`src/rtl/reg2reg_pkg.sv`:
```
// reg2reg_pkg: op encodings and tree/stage sizing helpers for the reduction pipe
package reg2reg_pkg;
    localparam logic [1:0] OP_AND  = 2'b00;
    localparam logic [1:0] OP_OR   = 2'b01;
    localparam logic [1:0] OP_XOR  = 2'b10;
    localparam logic [1:0] OP_XNOR = 2'b11;

    function automatic int depth(input int w);
        return $clog2(w);
    endfunction

    function automatic int n_stages(input int d, input int l);
        return (d + l - 1) / l;
    endfunction

    // levels handled by reduction stage k (1-based); the last one may be short
    function automatic int stage_lvls(input int d, input int l, input int k);
        int rem;
        rem = d - (k - 1) * l;
        return rem < l ? rem : l;
    endfunction
endpackage

```
`src/rtl/reg2reg_pipe_stage.sv`:
```
// reg2reg_pipe_stage: reduces LVLS tree levels combinationally, then registers
// the partial vector, op and valid under separate valid/data load enables.
module reg2reg_pipe_stage
    import reg2reg_pkg::*;
#(
    parameter int IW   = 2,
    parameter int LVLS = 1,
    parameter bit LAST = 1'b0,
    localparam int OW  = IW >> LVLS
) (
    input  logic          clk,
    input  logic          rst,
    input  logic          ld_i,
    input  logic          dl_i,
    input  logic          vld_i,
    input  logic [1:0]    op_i,
    input  logic [IW-1:0] d_i,
    output logic          vld_o,
    output logic [1:0]    op_o,
    output logic [OW-1:0] q_o
);
    logic [OW-1:0] red, q_d, q_q;
    logic [1:0]    op_q;
    logic          vld_q;

    if (LVLS == 0) begin : g_pass
        assign red = d_i;
    end else begin : g_tree
        for (genvar l = 0; l < LVLS; l++) begin : g_l
            localparam int N = IW >> (l + 1);
            logic [2*N-1:0] a;
            logic [N-1:0]   w;
            if (l == 0) begin : g_in
                assign a = d_i;
            end else begin : g_nx
                assign a = g_l[l-1].w;
            end
            // XNOR rides the tree as XOR; the inversion happens once at the end
            for (genvar j = 0; j < N; j++) begin : g_j
                assign w[j] = op_i == OP_AND ? a[2*j] & a[2*j+1] :
                              op_i == OP_OR  ? a[2*j] | a[2*j+1] :
                                               a[2*j] ^ a[2*j+1];
            end
        end
        assign red = g_l[LVLS-1].w;
    end

    assign q_d = (LAST && op_i == OP_XNOR) ? ~red : red;

    always_ff @(posedge clk or posedge rst) begin
        if (rst) begin
            vld_q <= 1'b0;
            op_q  <= '0;
            q_q   <= '0;
        end else begin
            if (ld_i) vld_q <= vld_i;
            if (dl_i) begin
                q_q  <= q_d;
                op_q <= op_i;
            end
        end
    end

    assign vld_o = vld_q;
    assign op_o  = op_q;
    assign q_o   = q_q;
endmodule

```
`src/rtl/reg2reg_reduce_pipe.sv`:
```
// reg2reg_reduce_pipe: capture register plus S tree-reduction stages with a
// global stall, valid/ready handshake and a saturating delivered-result counter.
module reg2reg_reduce_pipe
    import reg2reg_pkg::*;
#(
    parameter int WIDTH       = 2,
    parameter int LVL_PER_STG = 1,
    parameter int CNT_W       = 8
) (
    input  logic             clk,
    input  logic             rst,
    input  logic             in_valid,
    output logic             in_ready,
    input  logic [WIDTH-1:0] in_data,
    input  logic [1:0]       in_op,
    output logic             out_valid,
    input  logic             out_ready,
    output logic             out_data,
    output logic [1:0]       out_op,
    output logic [CNT_W-1:0] res_cnt
);
    localparam int D = depth(WIDTH);
    localparam int S = n_stages(D, LVL_PER_STG);

    logic             adv;
    logic [CNT_W-1:0] cnt_d, cnt_q;

    assign adv      = !out_valid || out_ready;
    assign in_ready = adv;

    // stage 0 is the capture register (no levels); stages 1..S reduce
    for (genvar k = 0; k <= S; k++) begin : g_s
        localparam int SH = k == 0 ? 0 : (k - 1) * LVL_PER_STG;
        localparam int IW = WIDTH >> SH;
        localparam int LV = k == 0 ? 0 : stage_lvls(D, LVL_PER_STG, k);
        localparam int OW = IW >> LV;
        logic [IW-1:0] d;
        logic [1:0]    op_in;
        logic          v_in;
        logic [OW-1:0] q;
        logic [1:0]    op;
        logic          v;
        if (k == 0) begin : g_src
            assign d     = in_data;
            assign op_in = in_op;
            assign v_in  = in_valid;
        end else begin : g_chain
            assign d     = g_s[k-1].q;
            assign op_in = g_s[k-1].op;
            assign v_in  = g_s[k-1].v;
        end
        reg2reg_pipe_stage #(.IW(IW), .LVLS(LV), .LAST(k == S)) u_stg (
            .clk   (clk),
            .rst   (rst),
            .ld_i  (adv),
            .dl_i  (k == 0 ? adv && in_valid : adv),
            .vld_i (v_in),
            .op_i  (op_in),
            .d_i   (d),
            .vld_o (v),
            .op_o  (op),
            .q_o   (q)
        );
    end

    assign out_data  = g_s[S].q;
    assign out_op    = g_s[S].op;
    assign out_valid = g_s[S].v;

    assign cnt_d = (out_valid && out_ready && cnt_q != '1) ? cnt_q + 1'b1 : cnt_q;

    always_ff @(posedge clk or posedge rst) begin
        if (rst) cnt_q <= '0;
        else     cnt_q <= cnt_d;
    end

    assign res_cnt = cnt_q;
endmodule
```
`config.mk`:
```
export PLATFORM = asap7
export DESIGN_NAME = reg2reg_reduce_pipe
export DESIGN_NICKNAME = d
export VERILOG_FILES = /design/src/rtl/reg2reg_pkg.sv /design/src/rtl/reg2reg_pipe_stage.sv /design/src/rtl/reg2reg_reduce_pipe.sv
export SDC_FILE = /design/constraint.sdc
export NUM_CORES = 1
export LEC_CHECK = 0
export BUFFER_PORTS_ARGS = -buffer_cell BUFx2_ASAP7_75t_R
export CAP_MARGIN = 10
export CORE_UTILIZATION = 55
export CORNER = BC
export CTS_CLUSTER_DIAMETER = 15
export CTS_CLUSTER_SIZE = 8
export DETAILED_ROUTE_END_ITERATION = 7
export HOLD_SLACK_MARGIN = 12.0
export PLACE_DENSITY = 0.81
export REMOVE_ABC_BUFFERS = 1
export SYNTH_ARGS = -nofsm -noshare
export SYNTH_HDL_FRONTEND = slang
export SYNTH_SLANG_ARGS = --single-unit
```
`constraint.sdc`:
```
# times in ps, capacitances in fF
create_clock -name clk -period 310 [get_ports clk]
set_clock_uncertainty 5 [all_clocks]
set_input_delay 0 -clock clk [delete_from_list [all_inputs] [get_ports clk]]
set_output_delay 0 -clock clk [all_outputs]
set_load 0.5 [all_outputs]
```
==> results by group, run 1 <==
GRT
  • Largest net degree at the start of global routing: 18
  • Grt total ovfl: 0
  • GRT Overall Usage: 6.64%
  • GRT M4 Usage: 3.18%
  • M3 GRT Util: 13.1%
  • M2 Usage GRT: 13.3%
  • GR peak layer: M2
  • First-pass GRT wire length: 368 um
  • Number of global-route vias before repair: 880

Floorplanning
  • Starting Density: between 50% and 60%
  • CORE AREA: 21.6 um2
  • Ports: 21
  • Die width: 6.76 um
  • Total Die Area: 45.6 um2
  • Site row count: 17
  • Die H: 6.76 um

Power and ir drop
  • Internal power: 0.000211 W
  • Reg power frac: 46.4%
  • Clk network pwr share: 13.2%
  • Net Sw Frac: around 35%
  • Logic gate share of total power: 40.4%
  • PD cells: 18500 mW/mm2
  • Worst IR Drop VDD: about 7400 uV
  • Leakage power: between 8 and 9 nW
  • Switch Pwr: 0.000116 W

Critical path
  • Endpoint type of the worst setup path: register
  • RR Endpoint: g_s[0].u_stg.q_o[1]
  • Reg-to-reg startpoint: g_s[1].u_stg.vld_o
  • Worst R2R Path Depth: 6
  • Worst R2R Setup Slack: 114 ps
  • Worst Setup SP: g_s[1].u_stg.vld_o
  • Setup crit end: g_s[0].u_stg.q_o[1]
  • CP max FO: 8
  • Worst path required time: 326 ps
  • Crit Path Class: reg -> reg
  • Worst setup SP type: register
  • Arr. time, crit path: roughly 210 ps

Placement
  • DPL Wire Length: 156 um
  • RD Place Congestion: 0.490
  • I/O Buffers: 20

STA
  • Period utilization: 63.1%
  • Setup TNS: 0 ps
  • Min Tclk post-route: 196 ps
  • Worst rel slew slack: 82.2%
  • Hold Fails Final Rpt: 0
  • Final setup viols: 0
  • Max-slew violation count: 0
  • Worst Tran Pin Value: about 57 ps
  • RSZ-0062 raised after global routing: no
  • Max Clk Rate: 5110 MHz

CTS
  • Clock Latency Late Sink: 33 ps
  • Clk sink count: 17
  • Root buffer cell: BUFx2
  • Post-CTS setup buffer count: 0
  • H-tree depth: 1
  • CTS tree: built
  • Deepest clock path buffer count: 2
  • Clk slew on worst S/H paths: 22 ps
  • TritonCTS Buffers: 3

Routing
  • DRT M2 WL: approximately 86 um
  • Drt total wl: 229 um
  • DRC marker count from the first detailed-route iteration: 7
  • Post-DR wirelength/cell: 1.24 um
  • Routed via count: 941
  • DR WL M3: 112 um
  • Final routed DRC violation total: 0
  • Antenna Nets Post-Route: 0
  • M4 WL post-DR: 19 um
  • Vias/cell: 5.09
  • DR pass1 iterations: 4

Finish
  • Most common cell after layout, fill and taps aside: BUFx2
  • FILL cells: 95
  • Share of layout cells above drive strength 1: 45.0%
  • Commonest non-fill, non-tap cells in the layout: BUFx2 (50), DFFASRHQNx1 (17), TIEHIx1 (17)
  • Final core utilization: 82.1%
  • Synth-to-Final Area Change: 42.3%
  • Nets@finish: 160
  • Antenna cells: 0

Yosys
  • Mapped Area: 12.4 um2
  • Syn_area_per_cell: 0.145 um2
  • Post-synth cell types: 22
  • Seq/Total Area, Yosys: 51.8%
  • Register bit total from synthesis: 17
  • Post-Syn Instances: 86
  • Synthesis Warnings: 1

Outcome
  • Status: finished, final reports clean

Min path
  • Hold/Removal Path Class: in -> async

Run
  • Max-cap violations: 0
==> how the worst min path moves through the flow <==
stage               startpoint              endpoint  slack, ps  cells past startpoint
finish                     rst  g_s[0].u_stg.op_o[0]         18                      6
global route               rst  g_s[0].u_stg.op_o[0]         19                      6
CTS                  out_ready  g_s[1].u_stg.op_o[1]         12                      5
detailed placement  in_data[0]   g_s[0].u_stg.q_o[0]         12                      2
global placement    in_data[1]   g_s[0].u_stg.q_o[1]         11                      2
floorplan             in_op[1]  g_s[0].u_stg.op_o[1]       -0.1                      1
==> layer usage <==
layer / part of all wire [%] / vias up
M1: - / 388
M2: 38 / 492
M3: 49 / 47
M4: 8.3 / 14
M5: 4.4 / 0
M6: 0 / 0
M7: 0 / -
==> logic make-up (layout without fill, tap and decap cells) <==
logic type	Yosys count	after routing	synth area share, %
AO/OA/AOI/OAI	19	19	16.3
other	1	17	0.352
XOR/XNOR	3	3	3.99
flip-flops	17	17	51.8
buffers and inverters	18	67	6.68
AND/OR/NAND/NOR	28	28	20.9
==> Yosys cell counts (all sizes together) <==
library cell,number,share of area (%)
XNOR2,2,2.7
NOR2,6,4.2
INV,17,6.1
OR2,2,1.4
OR3,4,3.2
AND2,1,0.70
OR5,3,2.8
DFFASRHQN,17,52
OA211,2,1.9
OA21,9,7.4
AND3,2,1.4
TIEHI,1,0.35
OR4,1,0.82
BUF,1,0.59
XOR2,1,1.3
NAND2,9,6.3
AO21,2,1.4
OAI21,4,3.8
AOI21,2,1.9
==> critical path, stage by stage, from the launching register on <==
cell         delay [ps]
DFFASRHQNx1          56
NOR2x1               24
INVx2                22
NAND2x1              28
NAND2x1              15
OA21x2               17
BUFx2                12
==> repair_timing <==
| action | CTS | global route |
|---|---|---|
| hold buffers | 25 | 1 |
| endpoints found under the hold margin | 31 | 1 |
| resized for setup | 0 | 0 |
| setup endpoints to repair | 0 | 0 |
==> power by group through the flow <==
stage / clock network [W] / registers [W] / logic, W
2_1_floorplan: 0 / 0.000149 / 0.0000895
3_3_place_gp: 0 / 0.000152 / 0.000121
3_5_place_dp: 0 / 0.000154 / 0.000122
4_1_cts: 0.0000434 / 0.000151 / 0.000131
5_1_grt: 0.0000451 / 0.000154 / 0.000138
6_report: 0.0000433 / 0.000152 / 0.000132
==> final cells by class <==
cell class                      count  area [um2]  area share, %
Tie cell                           17       0.744           4.20
Tap cell                           34       0.991           5.60
Timing Repair Buffer               46        3.35           18.9
Inverter                           17       0.758           4.28
Multi-Input combinational cell     50        5.12           28.9
Clock buffer                        4       0.292           1.65
Sequential cell                    17        6.44           36.4
==> flip-flops by register name, summed over array words and instances, names as in the netlist <==
name and count:
res_cnt 8, g_s.u_stg.op_o 4, g_s.u_stg.q_o 3, g_s.u_stg.vld_o 2
==> through the flow <==
step | total power, W | std cells | cell area, um2 | worst slack (ps) | hold WS [ps]
6_report | 0.000327 | 185 | 17.7 | 114 | 18.3
3_3_place_gp | 0.000273 | 155 | 15.5 | 123 | 11.4
3_5_place_dp | 0.000276 | 155 | 15.5 | 119 | 11.5
4_1_cts | 0.000326 | 184 | 17.6 | 117 | 12.2
5_1_grt | 0.000337 | 185 | 17.7 | 108 | 19.3
2_1_floorplan | 0.000238 | 101 | 13.1 | 127 | -0.117
No activity file was read; power rests on OpenSTA's default activity.
==> run 2, diff against run 1 <==
Settings changed: CORE_UTILIZATION 55 to 53, PLACE_DENSITY 0.81 to 0.79.
Clock period 310 ps to 190 ps, I/O delays scaled along.
==> run 2 against run 1 <==
Net effect: hold slack lost 5.5 ps; flip-flop and latch count is the same; via count grew 5.1%; sequential power grew 57%; maximum frequency grew 6.3%; register-to-register slack lost 110 ps; non-clock buffer count grew 3; largest power group unchanged.
==> results by group, run 2 (synthesis results as in run 1) <==
STA
  • Final setup viols: 0 (unchanged)
  • Min Tclk post-route: 184 ps (-11.6 ps)
  • Period utilization: 96.9% (+34 points)
  • Final WS setup: 5.88 ps (-108 ps)
  • Max-slew violation count: 0 (unchanged)
  • Worst Tran Pin Value: 54.1 ps (-3.00 ps)
  • Worst rel slew slack: 83.1% (+0.94 points)
  • Fin Hold WS: 12.8 ps (-5.55 ps)
  • Max Clk Rate: 5430 MHz (+6.3%)
  • Setup TNS: 0 ps (unchanged)
  • Hold Fails Final Rpt: 0 (unchanged)
  • RSZ-0062 raised after global routing: no

Finish
  • Max reg flops: 8 (unchanged)
  • Share of layout cells above drive strength 1: 46.1% (+1.1 points)
  • Antenna cells: 0 (unchanged)
  • Final core utilization: 81.4% (-0.72 points)
  • Commonest non-fill, non-tap cells in the layout: BUFx2 (51), DFFASRHQNx1 (17), TIEHIx1 (17)
  • Most common cell after layout, fill and taps aside: BUFx2
  • Synth-to-Final Area Change: 44.3%
  • Nets@finish: 163 (+1.9%)
  • Finished Layout Cells: 188 (+1.6%)

GRT
  • Grt total ovfl: 0 (unchanged)
  • GRT Overall Usage: 6.61% (-0.032 points)
  • First-pass GRT wire length: 399 um (+8.4%)
  • Number of global-route vias before repair: 911 (+3.5%)
  • Largest net degree at the start of global routing: 18 (unchanged)

CTS
  • CTS tree: built
  • Clk slew on worst S/H paths: 23 ps (about the same)
  • Clk sink count: 17 (unchanged)
  • H-tree depth: 1 (unchanged)
  • Clock Latency Late Sink: 34 ps (about the same)
  • Deepest clock path buffer count: 2 (unchanged)
  • Root buffer cell: BUFx2
  • TritonCTS Buffers: 3 (unchanged)

Critical path
  • CP max FO: 4 (-4)
  • Reg-to-reg startpoint: res_cnt[2]
  • Worst R2R Path Depth: 4 (-2)
  • Crit Path Class: reg -> reg
  • Worst Setup SP: res_cnt[2]
  • Worst R2R Setup Slack: 6 ps (-108 ps)
  • Arr. time, crit path: 201 ps (-10 ps)
  • Endpoint type of the worst setup path: register
  • RR Endpoint: res_cnt[6]
  • Worst setup SP type: register
  • Setup crit end: res_cnt[6]
  • Worst path required time: 207 ps (-119 ps)

Floorplanning
  • Site row count: 17 (unchanged)
  • Die H: 6.84 um (+1.3%)
  • Starting Density: 56.4% (-1.3 points)
  • CORE AREA: 22.1 um2 (+2.3%)
  • Ports: 21 (unchanged)
  • Die width: 6.84 um (+1.3%)
  • Total Die Area: 46.8 um2 (+2.7%)

Run
  • Max-cap violations: 0 (unchanged)

Placement
  • DP Cell Count: 157 (+1.3%)
  • RD Place Congestion: 0.503 (+2.6%)
  • DPL Wire Length: 156 um (-0.13%)
  • Worst slack at placement: 9.88 ps (-109 ps)
  • I/O Buffers: 20 (unchanged)

Routing
  • DRC marker count from the first detailed-route iteration: 11 (+4)
  • Post-DR wirelength/cell: 1.24 um (+0.12%)
  • Final routed DRC violation total: 0 (unchanged)
  • Antenna Nets Post-Route: 0 (unchanged)
  • Routed via count: 989 (+5.1%)
  • Drt total wl: 233 um (+1.7%)
  • Vias/cell: 5.26 (+3.4%)
  • DR pass1 iterations: 2 (-2)

Power and ir drop
  • Leakage power: 8.72 nW (+2.4%)
  • PD cells: 30200 mW/mm2 (+63%)
  • Worst IR Drop VDD: 11500 uV (+56%)

Outcome
  • Status: finished, final reports clean

Min path
  • Hold/Removal Path Class: in -> reg
run 2: cell types whose count changed in the layout (fill, tap and decap cells not counted), sizes merged:
cell and change:
BUF +3
run 2: worst max-delay path, cell delays in order (launching register included):
cell         delay (ps)
DFFASRHQNx1          53
OR3x1                26
OR5x1                47
OR3x1                31
XNOR2x1              10
run 2: power breakdown:
group	switching [W]	total, W	leakage [nW]	internal [W]
sequential	0.0000502	0.000239	2.07	0.000188
clock	0.0000437	0.0000718	0.174	0.0000282
combinational	0.0000966	0.000231	6.48	0.000135
run 2: repair_timing:
action	4_1_cts	5_1_grt
hold endpoints to repair	30	0
gates resized for setup	0	0
setup buffers	0	0
hold buffers	27	0
run 2: worst min-delay path by stage:
stage               startpoint                    to  slack (ps)  cells after the start
CTS                  out_ready  g_s[1].u_stg.op_o[1]          14                      6
detailed placement    in_op[0]  g_s[0].u_stg.op_o[0]          11                      2
global route         out_ready  g_s[1].u_stg.op_o[1]          14                      6
finish               out_ready  g_s[1].u_stg.op_o[1]          13                      6
global placement      in_op[1]  g_s[0].u_stg.op_o[1]          11                      2
floorplan             in_op[1]  g_s[0].u_stg.op_o[1]        -0.1                      1
run 2: area by class of cell:
class                   count  area [um2]
flip-flops and latches     17        6.44
repair buffers             49        3.60
fillers                    97        4.11
tie cells                  17       0.744
multi-input cells          50        5.12
clock buffers               4       0.292
inverters                  17       0.758
well taps                  34       0.991
run 2: metrics by stage:
step	total power [W]	cell area, um2
floorplan	0.000389	13.1
global placement	0.000453	15.7
detailed placement	0.000457	15.7
CTS	0.000541	17.9
global route	0.000559	17.9
finish	0.000542	17.9
run 2: routing by layer:
layer	wire length (um)	GRT usage, %	vias up	part of all wire (%)
M7	0	0	-	0
M1	-	-	393	-
M4	26	2.83	11	11
M3	119	13.4	66	51
M2	80	13.7	519	34
M6	0	0	0	0
M5	7	2.45	0	3.0
==> run 3, diff against run 2 <==
Settings changed: CORE_UTILIZATION 53 to 55, CTS_BUF_LIST from default to BUFx2_ASAP7_75t_R, PLACE_DENSITY 0.79 to 0.81.
==> run 3 against run 2 <==
Net effect: hold slack improved by 0.93 ps; first-iteration DRC count rose by 82%; critical path depth rose by 2; highest routed layer unchanged.
==> results by group, run 3 (synthesis results as in run 1) <==
Critical path
  • Endpoint type of the worst setup path: register
  • CP peak stage delay: 57 ps (+5 ps)
  • RR Endpoint: g_s[0].u_stg.op_o[0]
  • Worst path required time: 206 ps (about the same)
  • CP max-delay cell: DFFASRHQNx1
  • CP most frequent cell: NAND2x1
  • Worst R2R Path Depth: 6 (+2)
  • Crit Path Class: reg -> reg
  • Cell Chain, Critical Path: NOR2x1, INVx2, NAND2x1, NAND2x1, OA21x2, BUFx2
  • Worst R2R Setup Slack: 11 ps (+5 ps)
  • Worst path top cell family by delay: simple AND/OR/NAND/NOR gates
  • Worst setup SP type: register
  • Arr. time, crit path: 195 ps (-6 ps)
  • CP bufs+invs: 2 (+2)
  • CP max FO: 8 (+4)
  • Reg-to-reg startpoint: g_s[1].u_stg.vld_o

Floorplanning
  • Starting Density: 57.7% (+1.3 points)
  • Ports: 21 (unchanged)
  • Total Die Area: 45.6 um2 (-2.6%)
  • Die width: 6.76 um (-1.3%)
  • Die H: 6.76 um (-1.3%)
  • CORE AREA: 21.6 um2 (-2.2%)
  • Site row count: 17 (unchanged)

STA
  • Worst rel slew slack: 83.3% (+0.24 points)
  • RSZ-0062 raised after global routing: no
  • Max Clk Rate: 5590 MHz (+2.9%)
  • Setup TNS: 0 ps (unchanged)
  • Period utilization: 94.1% (-2.8 points)
  • Final setup viols: 0 (unchanged)
  • Worst Tran Pin Value: 53.3 ps (-0.773 ps)
  • Min Tclk post-route: 179 ps (-5.24 ps)
  • Fin Hold WS: 13.7 ps (+0.929 ps)
  • Max-slew violation count: 0 (unchanged)
  • Hold Fails Final Rpt: 0 (unchanged)

Power and ir drop
  • Leakage power: 8.84 nW (+1.3%)
  • Overall power: 0.000551 W (+1.8%)
  • PD cells: 30500 mW/mm2 (+0.91%)
  • Worst IR Drop VDD: 12400 uV (+7.2%)

Finish
  • Synth-to-Final Area Change: 45.6%
  • Final core utilization: 84.0% (+2.6 points)
  • FILL cells: 106 (+9.3%)
  • Antenna cells: 0 (unchanged)
  • Nets@finish: 165 (+1.2%)
  • Max reg flops: 8 (unchanged)
  • Finished Layout Cells: 190 (+1.1%)
  • Commonest non-fill, non-tap cells in the layout: BUFx2 (50), DFFASRHQNx1 (17), TIEHIx1 (17)
  • Share of layout cells above drive strength 1: 46.8% (+0.69 points)
  • Most common cell after layout, fill and taps aside: BUFx2

Min path
  • Hold Startpoint: out_ready
  • Min-Delay Endpoint: g_s[1].u_stg.op_o[1]
  • Hold/Removal Path Class: in -> reg
  • Hold Crit Depth: 6 (unchanged)

Routing
  • Vias/cell: 5.35 (+1.7%)
  • DRC marker count from the first detailed-route iteration: 20 (+9)
  • Post-DR wirelength/cell: 1.31 um (+5.3%)
  • Final routed DRC violation total: 0 (unchanged)
  • Drt total wl: 248 um (+6.4%)
  • Antenna Nets Post-Route: 0 (unchanged)
  • DR pass1 iterations: 2 (unchanged)
  • Routed via count: 1017 (+2.8%)

Run
  • Max-cap violations: 0 (unchanged)

CTS
  • TritonCTS Buffers: 3 (unchanged)
  • Clk slew on worst S/H paths: 23 ps (about the same)
  • Deepest clock path buffer count: 2 (unchanged)
  • Clk sink count: 17 (unchanged)
  • CTS tree: built
  • Clock Latency Late Sink: 33 ps (about the same)
  • H-tree depth: 1 (unchanged)
  • Post-cts resize count: 0 (unchanged)
  • Root buffer cell: BUFx2

Placement
  • RD Place Congestion: 0.486 (-3.5%)
  • I/O Buffers: 20 (unchanged)
  • DPL Wire Length: 172 um (+11%)
  • DP Cell Count: 159 (+1.3%)

GRT
  • GRT Overall Usage: 7.28% (+0.67 points)
  • Largest net degree at the start of global routing: 18 (unchanged)
  • Number of global-route vias before repair: 979 (+7.5%)
  • Grt total ovfl: 0 (unchanged)
  • First-pass GRT wire length: 410 um (+2.8%)

Outcome
  • Status: finished, final reports clean
-- run 3: what timing repair did --
action                                 CTS  global route
hold buffers                            27             0
endpoints found under the hold margin   30             0
setup buffers                            0             0
-- run 3: cell type report --
class	instances	area (um2)	share of cell area, %
Timing Repair Buffer	51	3.78	20.9
Inverter	17	0.758	4.19
Tap cell	34	0.991	5.48
Clock buffer	3	0.219	1.21
Tie cell	17	0.744	4.11
Multi-Input combinational cell	50	5.12	28.3
Clock inverter	1	0.0583	0.322
Sequential cell	17	6.44	35.6
-- run 3: worst reg2reg max path: stages (launching register included) --
cell and delay, ps:
DFFASRHQNx1 57, NOR2x1 26, INVx2 12, NAND2x1 21, NAND2x1 16, OA21x2 18, BUFx2 13
-- run 3: stage by stage --
step / setup slack (ps) / instance area [um2]
finish: 11.1 / 18.1
global route: 7.05 / 18.1
CTS: 15.4 / 18.1
detailed placement: 19.6 / 15.9
global placement: 21.8 / 15.9
floorplan: 6.59 / 13.1
-- run 3: worst max path at each step --
stage	startpoint	end	slack [ps]	cells past startpoint
floorplan	res_cnt[1]	res_cnt[6]	7	4
global placement	res_cnt[2]	res_cnt[6]	22	4
detailed placement	res_cnt[1]	res_cnt[6]	20	4
CTS	g_s[1].u_stg.vld_o	g_s[0].u_stg.op_o[0]	15	6
global route	g_s[1].u_stg.vld_o	g_s[0].u_stg.op_o[0]	7	6
finish	g_s[1].u_stg.vld_o	g_s[0].u_stg.op_o[0]	11	6
-- run 3: power by group --
part / switching [W] / leakage, nW / internal (W)
clock network: 0.0000443 / 0.163 / 0.0000232
registers: 0.0000462 / 2.07 / 0.000188
logic: 0.000105 / 6.60 / 0.000144
-- run 3: metal layers --
layer / vias up / track usage [%] / routed length [um]
M7: - / 0 / 0
M6: 0 / 0 / 0
M3: 89 / 15.4 / 125
M4: 14 / 2.50 / 33
M1: 397 / - / -
M5: 0 / 2.46 / 8
M2: 517 / 15.2 / 81
